**src/rtl/ebr_ram_reader.sv**
```systemverilog
// Burst reader for the block-RAM buffer: command -> bounded in-flight RAM reads -> valid/ready stream with o_last.
// First address one cycle after command accept, output one cycle after RAM data; EBR_RAM_READER_STRIDE_EN adds i_cmd_stride.
module ebr_ram_reader #(
  parameter int WIDTH           = 8,
  parameter int DEPTH           = 1024,
  parameter int MAX_OUTSTANDING = 3
) (
  input  logic                     i_clock,
  input  logic                     i_reset,
  input  logic [$clog2(DEPTH)-1:0] i_cmd_base,
  input  logic [$clog2(DEPTH):0]   i_cmd_len,
`ifdef EBR_RAM_READER_STRIDE_EN
  input  logic [$clog2(DEPTH)-1:0] i_cmd_stride,
`endif
  input  logic                     i_cmd_valid,
  output logic                     o_cmd_ready,
  output logic [$clog2(DEPTH)-1:0] o_ram_addr,
  output logic                     o_ram_addr_valid,
  input  logic                     i_ram_addr_ready,
  input  logic [WIDTH-1:0]         i_ram_data,
  input  logic                     i_ram_valid,
  output logic                     o_ram_ready,
  output logic [WIDTH-1:0]         o_data,
  output logic                     o_valid,
  output logic                     o_last,
  input  logic                     i_ready,
  output logic                     o_busy
);
  localparam int AW = $clog2(DEPTH);
  localparam int LW = AW + 1;
  localparam int OW = $clog2(MAX_OUTSTANDING + 1);

  typedef enum logic [1:0] {IDLE, ISSUE, DRAIN} state_t;

  state_t        state;
  logic [LW-1:0] len;
  logic [LW-1:0] issue_left;
  logic [LW-1:0] ret_cnt;
  logic [LW-1:0] ret_next;
  logic [OW-1:0] outstanding;
  logic [AW-1:0] step;
  logic [AW:0]   addr_sum;
  logic [AW-1:0] next_addr;
  logic          cmd_hs;
  logic          addr_hs;
  logic          data_hs;
  logic          out_hs;

  assign cmd_hs  = o_cmd_ready && i_cmd_valid;
  assign addr_hs = o_ram_addr_valid && i_ram_addr_ready;
  assign data_hs = i_ram_valid && o_ram_ready;
  assign out_hs  = o_valid && i_ready;

  // Valid only drops when the in-flight window is full, and that cannot happen while an address waits.
  assign o_ram_addr_valid = (state == ISSUE) && (outstanding < OW'(MAX_OUTSTANDING));
  assign o_ram_ready      = (outstanding != '0) && (!o_valid || i_ready);
  assign o_busy           = (state != IDLE) || o_valid;

  assign ret_next  = ret_cnt + LW'(1);
  assign addr_sum  = {1'b0, o_ram_addr} + {1'b0, step};
  assign next_addr = (addr_sum >= LW'(DEPTH)) ? AW'(addr_sum - LW'(DEPTH)) : addr_sum[AW-1:0];

`ifdef EBR_RAM_READER_STRIDE_EN
  logic [AW:0]   stride_ext;
  logic [AW-1:0] stride_mod;
  assign stride_ext = {1'b0, i_cmd_stride};
  assign stride_mod = (stride_ext >= LW'(DEPTH)) ? AW'(stride_ext - LW'(DEPTH)) : i_cmd_stride;

  always_ff @(posedge i_clock) begin
    if (i_reset)
      step <= '0;
    else if (cmd_hs)
      step <= stride_mod;
  end
`else
  assign step = AW'(1);
`endif

  always_ff @(posedge i_clock) begin
    if (i_reset) begin
      state       <= IDLE;
      o_cmd_ready <= 1'b0;
      o_ram_addr  <= '0;
      len         <= '0;
      issue_left  <= '0;
      ret_cnt     <= '0;
      outstanding <= '0;
      o_data      <= '0;
      o_valid     <= 1'b0;
      o_last      <= 1'b0;
    end else begin
      case (state)
        IDLE: begin
          o_cmd_ready <= 1'b1;
          if (cmd_hs) begin
            o_ram_addr <= i_cmd_base;
            len        <= i_cmd_len;
            issue_left <= i_cmd_len;
            ret_cnt    <= '0;
            if (i_cmd_len != '0) begin
              state       <= ISSUE;
              o_cmd_ready <= 1'b0;
            end
          end
        end
        ISSUE: begin
          if (addr_hs) begin
            o_ram_addr <= next_addr;
            issue_left <= issue_left - LW'(1);
            if (issue_left == LW'(1))
              state <= DRAIN;
          end
        end
        DRAIN: begin
          if (data_hs && (ret_next == len)) begin
            state       <= IDLE;
            o_cmd_ready <= 1'b1;
          end
        end
        default: state <= IDLE;
      endcase

      case ({addr_hs, data_hs})
        2'b10:   outstanding <= outstanding + OW'(1);
        2'b01:   outstanding <= outstanding - OW'(1);
        default: outstanding <= outstanding;
      endcase

      if (data_hs) begin
        ret_cnt <= ret_next;
        o_data  <= i_ram_data;
        o_valid <= 1'b1;
        o_last  <= (ret_next == len);
      end else if (out_hs) begin
        o_valid <= 1'b0;
        o_last  <= 1'b0;
      end
    end
  end
endmodule

```
**config.mk**
```make
export PLATFORM = asap7
export DESIGN_NAME = ebr_ram_reader
export DESIGN_NICKNAME = d
export VERILOG_FILES = /design/src/rtl/ebr_ram_reader.sv
export SDC_FILE = /design/constraint.sdc
export NUM_CORES = 1
export LEC_CHECK = 0
export ABC_AREA = 0
export BUFFER_PORTS_ARGS = -buffer_cell BUFx2_ASAP7_75t_R
export CAP_MARGIN = 40
export CORE_UTILIZATION = 45
export CORNER = TC
export DETAILED_ROUTE_END_ITERATION = 6
export PLACE_DENSITY_LB_ADDON = 0.25
export RECOVER_POWER = 25
export SLEW_MARGIN = 20
export SYNTH_ARGS = -nofsm -noshare
export SYNTH_HDL_FRONTEND = slang
export SYNTH_SLANG_ARGS = --single-unit
export TNS_END_PERCENT = 1
```
**constraint.sdc**
```tcl
# times in ps, capacitances in fF
create_clock -name i_clock -period 615 [get_ports i_clock]
set_clock_uncertainty 5 [all_clocks]
set_input_delay 0 -clock i_clock [delete_from_list [all_inputs] [get_ports i_clock]]
set_output_delay 0 -clock i_clock [all_outputs]
set_load 2 [all_outputs]
```
==> impl_summary.log, run 1 <==
INFO  metric max-vdd-ir-drop = 2795 uV
INFO  metric crit_top_cell = INVx1_ASAP7_75t_R
INFO  metric critical_path.startpoint = state[0]$_SDFFE_PP0P_
INFO  metric count_of_buffering_cells_on_the_critical_path_with_inverters_included = 2
INFO  metric crit_fanout = 23
INFO  metric timing.slew.headroom = between 20% and 30%
INFO  metric rsz0062_at_grt = no
INFO  metric dr.pass1.iters = 3
INFO  metric route.vias.total = around 4300
INFO  metric max-cap-violations = 0
INFO  metric finalHoldViolations = 0
INFO  metric cts-htree-levels = 3
INFO  metric setup.worst_path.end_class = flip-flop
INFO  metric ioPinCount = 59
INFO  metric numClockSinks = 58
INFO  metric syn_area = between 40 and 50 um^2
INFO  metric finalMaxSlewViolations = 0
INFO  metric m3WireLength = between 500 and 600 um
INFO  metric power.density = approximately 5300 nW/um^2
INFO  metric outcome = complete, no violations
INFO  metric static-leakage-power = roughly 57 nW
INFO  metric pin_count_of_the_biggest_net_entering_global_routing = 37
INFO  metric globalplace.congestion = around 0.54
INFO  metric cts_tree = done
INFO  metric worstHoldPathType = input port to flip-flop
INFO  metric clkSlewWorstSetupHoldPaths = about 33 ps
INFO  metric antenna_cells = 0
INFO  metric timing.critical_path.slowest_stage_cell = DFFHQNx1_ASAP7_75t_R
INFO  metric cp_cell_sequence = INVx1, AND4x1, OA21x2, OAI21x1, AO221x1, INVx1
INFO  metric finalSetupTns = 0 ps
INFO  metric final.hold.worst_slack = around 4.3 ps
INFO  metric detailed_place_hpwl = about 720 um
INFO  metric postCtsSetupRepairBufs = 0
INFO  metric detailroute.wirelength.m4 = about 110 um
INFO  metric drive_above_1_share = 43.53%
INFO  metric dpl.cell_count = 514
INFO  metric first_global_vias = roughly 4000
INFO  metric timing.hold.worst.start = i_cmd_base[6]
INFO  metric layout_common_cells = BUFx2_ASAP7_75t_R (162), INVx1_ASAP7_75t_R (67), DFFHQNx1_ASAP7_75t_R (58)
INFO  metric cts.repair.resized = 0
INFO  metric cts-root-buf = BUFx2_ASAP7_75t_R
INFO  metric cp_data_required_time = 664 ps
INFO  metric area_growth = 27.98%
INFO  metric setup.worst_path.start_class = flip-flop
INFO  metric remaining_drc_errors = 0
INFO  metric crit-reg2reg-launch = state[0]$_SDFFE_PP0P_
INFO  metric achievable-frequency = ~2400 MHz
INFO  metric die_h = about 12 um
INFO  metric grt_overflow = 0
INFO  metric initial_core_util = approximately 46%
INFO  metric fin_area = about 63 um^2
INFO  metric syn-instance-count = between 400 and 500
INFO  metric tightestPinTransition = 228.7 ps
INFO  metric synth.ff_latch_count = 58
INFO  metric post_syn_nets = between 400 and 500
INFO  metric synthesis.area_per_instance = about 0.12 um^2
INFO  metric cp.arrival = 473 ps
INFO  metric grt_use_total = ~9.1%
INFO  metric dr.first_iter.drc_count = around 160
INFO  metric average_via_count_per_standard_cell = about 7
INFO  metric post_dp_cell_area = approximately 54 um^2
INFO  metric wl = 1119 um
INFO  metric placement_row_count = 38
INFO  metric post-route-period-util = 69.02%
INFO  metric wire_length_the_detailed_router_placed_on_m2 = approximately 420 um
INFO  metric postLayoutCoreUtil = a little under 60%
INFO  metric synth-seq-area-share = about 34%
INFO  metric synth.lib_cells_used.distinct = 32
INFO  metric buffer_ports.inserted = 58
INFO  metric grt_first_pass_wirelength = approximately 1800 um
INFO  metric setup_viol = 0
INFO  metric worst-setup-path-type = flip-flop to flip-flop
INFO  metric period_minus_slack = 424.5 ps
INFO  metric clock_latency = 65 ps
INFO  metric final_cells = 625
INFO  metric wl_per_cell = 1.790 um
INFO  metric count_of_hold_buffers_inserted_by_post_cts_repair = 88
INFO  metric yosys_warn_count = 1
INFO  metric final_net_count = around 580
INFO  metric cts.path.max_buffers = 2
INFO  metric most_common_library_cell_in_the_layout_ignoring_fill_and_taps = BUFx2_ASAP7_75t_R
INFO  metric die_w = ~12 um
INFO  metric fp.coreArea = 106.9 um^2
INFO  metric cts_buffers = 9
INFO  metric kind_of_cell_with_the_highest_combined_delay_on_the_critical_path = compound AO/OA/AOI/OAI gates
INFO  metric route.antenna.remaining_nets = 0
INFO  metric die-area = between 150 and 200 um^2
INFO  metric max_stage_delay = 95 ps
## cell usage after synthesis
cell	number	area share, %
AOI21x1_ASAP7_75t_R	15	3.5
MAJx2_ASAP7_75t_R	1	0.27
OA211x2_ASAP7_75t_R	24	5.7
AO32x1_ASAP7_75t_R	5	1.2
AND3x2_ASAP7_75t_R	1	0.21
OA22x2_ASAP7_75t_R	2	0.59
AO22x1_ASAP7_75t_R	6	1.6
AO221x1_ASAP7_75t_R	13	3.8
INVx1_ASAP7_75t_R	67	5.9
BUFx6f_ASAP7_75t_R	2	0.59
BUFx2_ASAP7_75t_R	24	3.5
AO21x1_ASAP7_75t_R	36	6.4
OA21x2_ASAP7_75t_R	8	1.7
OAI21x1_ASAP7_75t_R	12	2.8
OR3x1_ASAP7_75t_R	21	3.7
NAND2x1_ASAP7_75t_R	31	5.5
OR2x2_ASAP7_75t_R	5	0.89
OR5x1_ASAP7_75t_R	4	0.95
NAND3x1_ASAP7_75t_R	1	0.33
DFFHQNx1_ASAP7_75t_R	58	34
AND4x1_ASAP7_75t_R	7	1.4
NOR2x1_ASAP7_75t_R	5	0.89
OR3x2_ASAP7_75t_R	1	0.21
NOR3x1_ASAP7_75t_R	1	0.33
XOR2x2_ASAP7_75t_R	4	1.3
XNOR2x2_ASAP7_75t_R	12	3.9
OAI22x1_ASAP7_75t_R	4	1.2
AND3x1_ASAP7_75t_R	12	2.1
XNOR2x1_ASAP7_75t_R	2	0.71
OR4x1_ASAP7_75t_R	6	1.2
AND5x1_ASAP7_75t_R	4	0.95
AND2x2_ASAP7_75t_R	12	2.1
## cell type report
class	instances	area (um^2)
fill	584	43.84
multi-input combinational	255	27.41
sequential	58	16.91
timing repair buffer	153	11.15
inverter	67	2.931
clock buffer	14	2.289
tap	76	2.216
clock inverter	2	0.1750
## sequential cells by signal, summed over array words and instances, names as in the netlist
| register | cells |
|---|---|
| ret_cnt | 11 |
| o_data | 8 |
| len | 11 |
| o_cmd_ready | 1 |
| issue_left | 11 |
| o_valid | 1 |
| outstanding | 2 |
| state | 2 |
| o_ram_addr | 10 |
| o_last | 1 |
## metrics by stage
stage	setup WS [ps]	power (mW)
final	190.5	0.3363
after global routing	178.2	0.3456
after CTS	198.9	0.3357
after detailed placement	200.8	0.2080
after global placement	204.0	0.2076
after floorplan	297.6	0.1946
## report_power, final
part / internal [mW] / switching (mW)
sequential: 0.124 / 0.00890
clock: 0.0742 / 0.0471
combinational: 0.0430 / 0.0389
## cells by family after synthesis
| family | synth area share, % |
|---|---|
| AO/OA/AOI/OAI | 28.51 |
| AND/OR/NAND/NOR | 20.91 |
| buffers and inverters | 10.09 |
| flip-flops | 34.31 |
| XOR/XNOR | 5.915 |
| adder cells (fa/ha/maj) | 0.2662 |
## path summary, 6_finish.rpt
kind              slack (ps)                         end  cells after the start
hold reg to reg           63    o_cmd_ready$_SDFFE_PP0P_                      2
setup reg to reg         191  issue_left[2]$_SDFFE_PP0P_                      6
setup / recovery         191  issue_left[2]$_SDFFE_PP0P_                      6
hold / removal             4  o_ram_addr[6]$_SDFFE_PP0P_                      6
## metal layers
layer	share of wire [%]	GRT usage, %	vias to the layer above
M1	-	-	1686
M5	3.4	2.842	0
M4	9.5	2.644	52
M6	0	0	0
M7	0	0	-
M2	38	20.24	2280
M3	49	18.66	271
## worst reg2reg max path, stage by stage (launching register included)
cell                  delay [ps]
DFFHQNx1_ASAP7_75t_R          95
INVx1_ASAP7_75t_R             93
AND4x1_ASAP7_75t_R            76
OA21x2_ASAP7_75t_R            67
OAI21x1_ASAP7_75t_R           35
AO221x1_ASAP7_75t_R           34
INVx1_ASAP7_75t_R              9
No activity file was read; power rests on OpenSTA's default activity.
==> run 2: changes to the inputs <==
==> constraint.sdc (replaced) <==
# times in ps, capacitances in fF
create_clock -name i_clock -period 400 [get_ports i_clock]
set_clock_uncertainty 5 [all_clocks]
set_input_delay 0 -clock i_clock [delete_from_list [all_inputs] [get_ports i_clock]]
set_output_delay 0 -clock i_clock [all_outputs]
set_load 2 [all_outputs]
==> run 2 against run 1 <==
Compared with the run above: register-to-register slack worse by 130 ps; sequential power up 53%; die area unchanged; clock power up 29%; critical path depth unchanged.
==> impl_summary.log, run 2 (synthesis results as in run 1) <==
INFO  metric kind_of_cell_with_the_highest_combined_delay_on_the_critical_path = simple AND/OR/NAND/NOR gates
INFO  metric m3WireLength = 555 um
INFO  metric worst-r2r-setup-slack = ~56 ps
INFO  metric power.density = just under 8000 nW/um^2
INFO  metric crit_end = state[1]$_SDFFE_PP0P_
INFO  metric tightestPinTransition = ~160 ps
INFO  metric timing.critical_path.depth = 6
INFO  metric grt_overflow = 0
INFO  metric clkSlewWorstSetupHoldPaths = 30 ps
INFO  metric grt_use_total = approximately 9.2%
INFO  metric pin_count_of_the_biggest_net_entering_global_routing = 24
INFO  metric crit_fanout = 8
INFO  metric layout_common_cells = BUFx2_ASAP7_75t_R (154), INVx1_ASAP7_75t_R (67), DFFHQNx1_ASAP7_75t_R (58)
INFO  metric placement_row_count = 38
INFO  metric crit-reg2reg-launch = ret_cnt[1]$_SDFFE_PP0P_
INFO  metric timing.critical_path.slowest_stage_cell = DFFHQNx1_ASAP7_75t_R
INFO  metric finalMaxSlewViolations = 0
INFO  metric postLayoutCoreUtil = 58.66%
INFO  metric most_congested_layer_reported_by_global_routing = M2
INFO  metric grt_first_pass_wirelength = around 1800 um
INFO  metric clock_latency = between 60 and 70 ps
INFO  metric drive_above_1_share = between 40 and 50%
INFO  metric detailroute.wirelength.m4 = approximately 100 um
INFO  metric remaining_drc_errors = 0
INFO  metric timing.slew.headroom = approximately half
INFO  metric fp.coreArea = 106.9 um^2
INFO  metric finalHoldViolations = 0
INFO  metric max-cap-violations = 0
INFO  metric wire_length_the_detailed_router_placed_on_m2 = 429 um
INFO  metric timing.rr.end = state[1]$_SDFFE_PP0P_
INFO  metric critical_path.startpoint = ret_cnt[1]$_SDFFE_PP0P_
INFO  metric globalplace.congestion = ~0.53
INFO  metric dr.first_iter.drc_count = 91
INFO  metric post_dp_cell_area = 54.37 um^2
INFO  metric crit_top_cell = OR3x1_ASAP7_75t_R
INFO  metric static-leakage-power = roughly 57 nW
INFO  metric cts_tree = done
INFO  metric antenna_cells = 0
INFO  metric worst-setup-path-type = flip-flop to flip-flop
INFO  metric detailed_place_hpwl = around 750 um
INFO  metric die_h = about 12 um
INFO  metric route.antenna.remaining_nets = 0
INFO  metric groute.layer.m4.usage = between 3 and 4%
INFO  metric largestRegisters = issue_left x11, len x11, ret_cnt x11
INFO  metric ioPinCount = 59
INFO  metric power = between 0.4 and 0.5 mW
INFO  metric worst-r2r-cell-count = 6
INFO  metric cts.repair.resized = 0
INFO  metric cts_buffers = 9
INFO  metric max-vdd-ir-drop = about 3400 uV
INFO  metric dr.pass1.iters = 4
INFO  metric final.hold.worst_slack = about 1.7 ps
INFO  metric count_of_buffering_cells_on_the_critical_path_with_inverters_included = 0
INFO  metric most_common_library_cell_in_the_layout_ignoring_fill_and_taps = BUFx2_ASAP7_75t_R
INFO  metric route.vias.total = 4189
INFO  metric cp.arrival = roughly 400 ps
INFO  metric first_global_vias = 4018
INFO  metric average_via_count_per_standard_cell = 6.713
INFO  metric cp_cell_sequence = OR4x1, OR3x1, AO32x1, OR3x1, OR5x1, AND3x2
INFO  metric use_m2 = 20.08%
INFO  metric area_growth = 27.24%
INFO  metric initial_core_util = 46.10%
INFO  metric setup_viol = 0
INFO  metric wl = 1128 um
INFO  metric cts-root-buf = BUFx2_ASAP7_75t_R
INFO  metric outcome = complete, no violations
INFO  metric max_stage_delay = 78 ps
INFO  metric setup.worst_path.end_class = flip-flop
INFO  metric period_minus_slack = between 300 and 400 ps
INFO  metric post-route-period-util = between 80% and 90%
INFO  metric final_net_count = 578
INFO  metric worstHoldPathType = input port to flip-flop
INFO  metric gr-usage-m3 = between 10% and 20%
INFO  metric setup.worst_path.start_class = flip-flop
INFO  metric rsz0062_at_grt = no
INFO  metric finalSetupTns = 0 ps
INFO  metric fin_area = ~63 um^2
INFO  metric cp_data_required_time = 457 ps
INFO  metric achievable-frequency = just under 3000 MHz
INFO  metric die_w = between 10 and 15 um
INFO  metric numClockSinks = 58
INFO  metric buffer_ports.inserted = 58
INFO  metric wl_per_cell = between 1.5 and 2 um
INFO  metric die-area = roughly 160 um^2
INFO  metric cts.path.max_buffers = 2
INFO  metric cts-htree-levels = 3
[run 2: metrics by stage]
| stage | cells | setup WS, ps |
|---|---|---|
| global route | 624 | 50.48 |
| detailed placement | 521 | 63.24 |
| floorplan | 406 | 82.60 |
| CTS | 622 | 57.84 |
| finish | 624 | 55.64 |
| global placement | 521 | 67.59 |
[run 2: worst min path at each step]
stage	startpoint	endpoint	slack, ps	cells after the start
after detailed placement	i_ram_data[2]	o_data[2]$_SDFFE_PP0P_	31	2
after global routing	i_cmd_base[6]	o_ram_addr[6]$_SDFFE_PP0P_	0.3	6
after CTS	i_reset	ret_cnt[7]$_SDFFE_PP0P_	0.6	4
final	i_reset	ret_cnt[7]$_SDFFE_PP0P_	2	4
after floorplan	i_reset	issue_left[2]$_SDFFE_PP0P_	5	2
after global placement	i_ram_data[5]	o_data[5]$_SDFFE_PP0P_	31	2
[run 2: final cells by class]
cell class	count	area [um^2]
fill	595	44.21
multi-input combinational	255	27.41
sequential	58	16.91
timing repair buffer	152	11.24
inverter	67	2.931
tap	76	2.216
clock buffer	15	1.939
clock inverter	1	0.07290
[run 2: power breakdown]
part | switching [mW] | internal [mW]
Sequential | 0.0121 | 0.191
Combinational | 0.0613 | 0.0665
Clock | 0.0676 | 0.0883
[run 2: timing repair]
| action | 4_1_cts | 5_1_grt |
|---|---|---|
| setup buffers | 0 | 0 |
| hold buffers | 85 | 2 |
| hold endpoints to repair | 55 | 2 |
[run 2: tightest hold or removal path, stage by stage]
cell and delay [ps]:
BUFx2_ASAP7_75t_R 13, BUFx2_ASAP7_75t_R 15, BUFx2_ASAP7_75t_R 39, AOI21x1_ASAP7_75t_R 15
[run 2: per-layer routing]
| metal | vias up | share of wire (%) |
|---|---|---|
| M1 | 1684 | - |
| M7 | - | 0 |
| M3 | 210 | 49 |
| M2 | 2249 | 38 |
| M6 | 0 | 0 |
| M5 | 0 | 3.8 |
| M4 | 46 | 8.9 |
==> run 3: changes to the inputs <==
==> constraint.sdc (replaced) <==
# times in ps, capacitances in fF
create_clock -name i_clock -period 350 [get_ports i_clock]
set_clock_uncertainty 5 [all_clocks]
set_input_delay 0 -clock i_clock [delete_from_list [all_inputs] [get_ports i_clock]]
set_output_delay 0 -clock i_clock [all_outputs]
set_load 2 [all_outputs]
==> run 3 against run 2 <==
Compared with the run above: highest routed layer unchanged; register-to-register slack worse by 26 ps; non-clock buffer count rose by 7; core utilization shrank 0.082 points; final cell count is 0.96% higher; cell area down 0.14%; hold slack gained 1.5 ps; global-route usage rose by 0.088 points; fmax up 7.5%; critical path type unchanged; sequential cell count unchanged; wire length increased by 0.80%; critical path depth unchanged.
==> impl_summary.log, run 3 (synthesis results as in run 1) <==
INFO  metric power.density = approximately 8100 nW/um^2
INFO  metric setup_viol = 0
INFO  metric cp_cell_sequence = OR4x1, OR3x2, AO32x1, OR3x1, OR5x1, AND3x2
INFO  metric dr.first_iter.drc_count = 152
INFO  metric grt_first_pass_wirelength = 1853 um
INFO  metric die-area = ~160 um^2
INFO  metric cp_data_required_time = 406 ps
INFO  metric grt_use_total = 9.260%
INFO  metric regArea = 16.91 um^2
INFO  metric worst-setup-path-type = flip-flop to flip-flop
INFO  metric dr.pass1.iters = 3
INFO  metric finalSetupTns = 0 ps
INFO  metric period_minus_slack = roughly 320 ps
INFO  metric clock_latency = 63 ps
INFO  metric clkSlewWorstSetupHoldPaths = 32 ps
INFO  metric max_stage_delay = around 65 ps
INFO  metric cts_buffers = 9
INFO  metric area_growth = 27.06%
INFO  metric route.antenna.remaining_nets = 0
INFO  metric fp.coreArea = ~110 um^2
INFO  metric dpl.cell_count = 529
INFO  metric most_common_library_cell_in_the_layout_ignoring_fill_and_taps = BUFx2_ASAP7_75t_R
INFO  metric finalMaxSlewViolations = 0
INFO  metric largestRegisters = issue_left x11, len x11, ret_cnt x11
INFO  metric cp.arrival = between 300 and 400 ps
INFO  metric pin_count_of_the_biggest_net_entering_global_routing = 24
INFO  metric die_h = between 10 and 15 um
INFO  metric cts.path.max_buffers = 2
INFO  metric final.hold.worst_slack = 3.264 ps
INFO  metric post-route-period-util = 91.48%
INFO  metric static-leakage-power = approximately 57 nW
INFO  metric cts-root-buf = BUFx2_ASAP7_75t_R
INFO  metric outcome = complete, no violations
INFO  metric placement_row_count = 38
INFO  metric power = between 0.5 and 0.6 mW
INFO  metric crit_fanout = 8
INFO  metric final_cells = 630
INFO  metric initial_core_util = roughly 46%
INFO  metric wl_per_cell = 1.805 um
INFO  metric cts_tree = done
INFO  metric multi_input_comb_area = about 27 um^2
INFO  metric max-vdd-ir-drop = 4031 uV
INFO  metric fillers = around 610
INFO  metric cts-htree-levels = 3
INFO  metric buffer_ports.inserted = 58
INFO  metric worstHoldPathType = input port to flip-flop
INFO  metric timing.critical_path.slowest_stage_cell = OR4x1_ASAP7_75t_R
INFO  metric setup.worst_path.start_class = flip-flop
INFO  metric finalHoldViolations = 0
INFO  metric detailed_place_hpwl = about 750 um
INFO  metric grt_overflow = 0
INFO  metric antenna_cells = 0
INFO  metric setup.worst_path.end_class = flip-flop
INFO  metric first_global_vias = a little over 4000
INFO  metric achievable-frequency = 3123 MHz
INFO  metric drive_above_1_share = ~44%
INFO  metric final_net_count = ~590
INFO  metric max-cap-violations = 0
INFO  metric timing.slew.headroom = a little under three fifths
INFO  metric globalplace.congestion = 0.5437
INFO  metric rsz0062_at_grt = no
INFO  metric route.vias.total = ~4200
INFO  metric tightestPinTransition = 139.7 ps
INFO  metric die_w = ~12 um
INFO  metric ioPinCount = 59
INFO  metric layout_common_cells = BUFx2_ASAP7_75t_R (154), INVx1_ASAP7_75t_R (67), DFFHQNx1_ASAP7_75t_R (58)
INFO  metric average_via_count_per_standard_cell = approximately 6.7
INFO  metric remaining_drc_errors = 0
INFO  metric wl = roughly 1100 um
INFO  metric numClockSinks = 58
[run 3: changes by cell type in the layout (fill, tap and decap cells not counted)]
cell,change
BUFx10_ASAP7_75t_R,-2
BUFx24_ASAP7_75t_R,-1
BUFx3_ASAP7_75t_R,+9
BUFx6f_ASAP7_75t_R,-1
BUFx4f_ASAP7_75t_R,+1
[run 3: repair_timing]
action                    4_1_cts  5_1_grt
resized for setup               0        0
hold endpoints to repair       54        5
hold buffers                   81        5
setup buffers                   0        0
[run 3: final timing paths]
path / cells past startpoint / to / startpoint / slack, ps
hold / removal: 6 / o_ram_addr[7]$_SDFFE_PP0P_ / i_cmd_base[7] / 3
hold reg to reg: 3 / o_last$_SDFFE_PP0P_ / o_last$_SDFFE_PP0P_ / 61
setup / recovery: 6 / state[1]$_SDFFE_PP0P_ / ret_cnt[3]$_SDFFE_PP0P_ / 30
setup reg to reg: 6 / state[1]$_SDFFE_PP0P_ / ret_cnt[3]$_SDFFE_PP0P_ / 30
[run 3: worst max-delay path: cells and delay by family, from the launching register on]
kind            cells  cell delay (ps)
simple gates        5              221
compound gates      1               35
flops               1               58
[run 3: final cells by class]
type                       instances  share of cell area [%]
multi-input combinational        255                   43.76
timing repair buffer             159                   18.85
clock inverter                     1                  0.1164
inverter                          67                   4.679
sequential                        58                   27.00
clock buffer                      14                   2.048
tap                               76                   3.538
[run 3: where the power goes]
part	total (mW)	internal, mW	switching [mW]
sequential	0.232	0.218	0.0133
clock	0.130	0.0569	0.0733
combinational	0.148	0.0768	0.0715
[run 3: stage by stage]
stage	worst slack [ps]	utilization (%)	instance area (um^2)
after CTS	29.48	58.24	62.27
final	29.80	58.58	62.64
after detailed placement	34.22	51.45	55.01
after global placement	38.32	51.45	55.01
after floorplan	32.60	-	49.30
after global routing	22.17	58.58	62.64
[run 3: per-layer routing]
layer | vias to the layer above | global-route usage [%] | routed length [um]
M1 | 1696 | - | -
M2 | 2250 | 21.26 | 448
M5 | 0 | 3.221 | 45
M3 | 246 | 18.52 | 550
M7 | - | 0 | 0
M6 | 0 | 0 | 0
M4 | 43 | 2.199 | 93
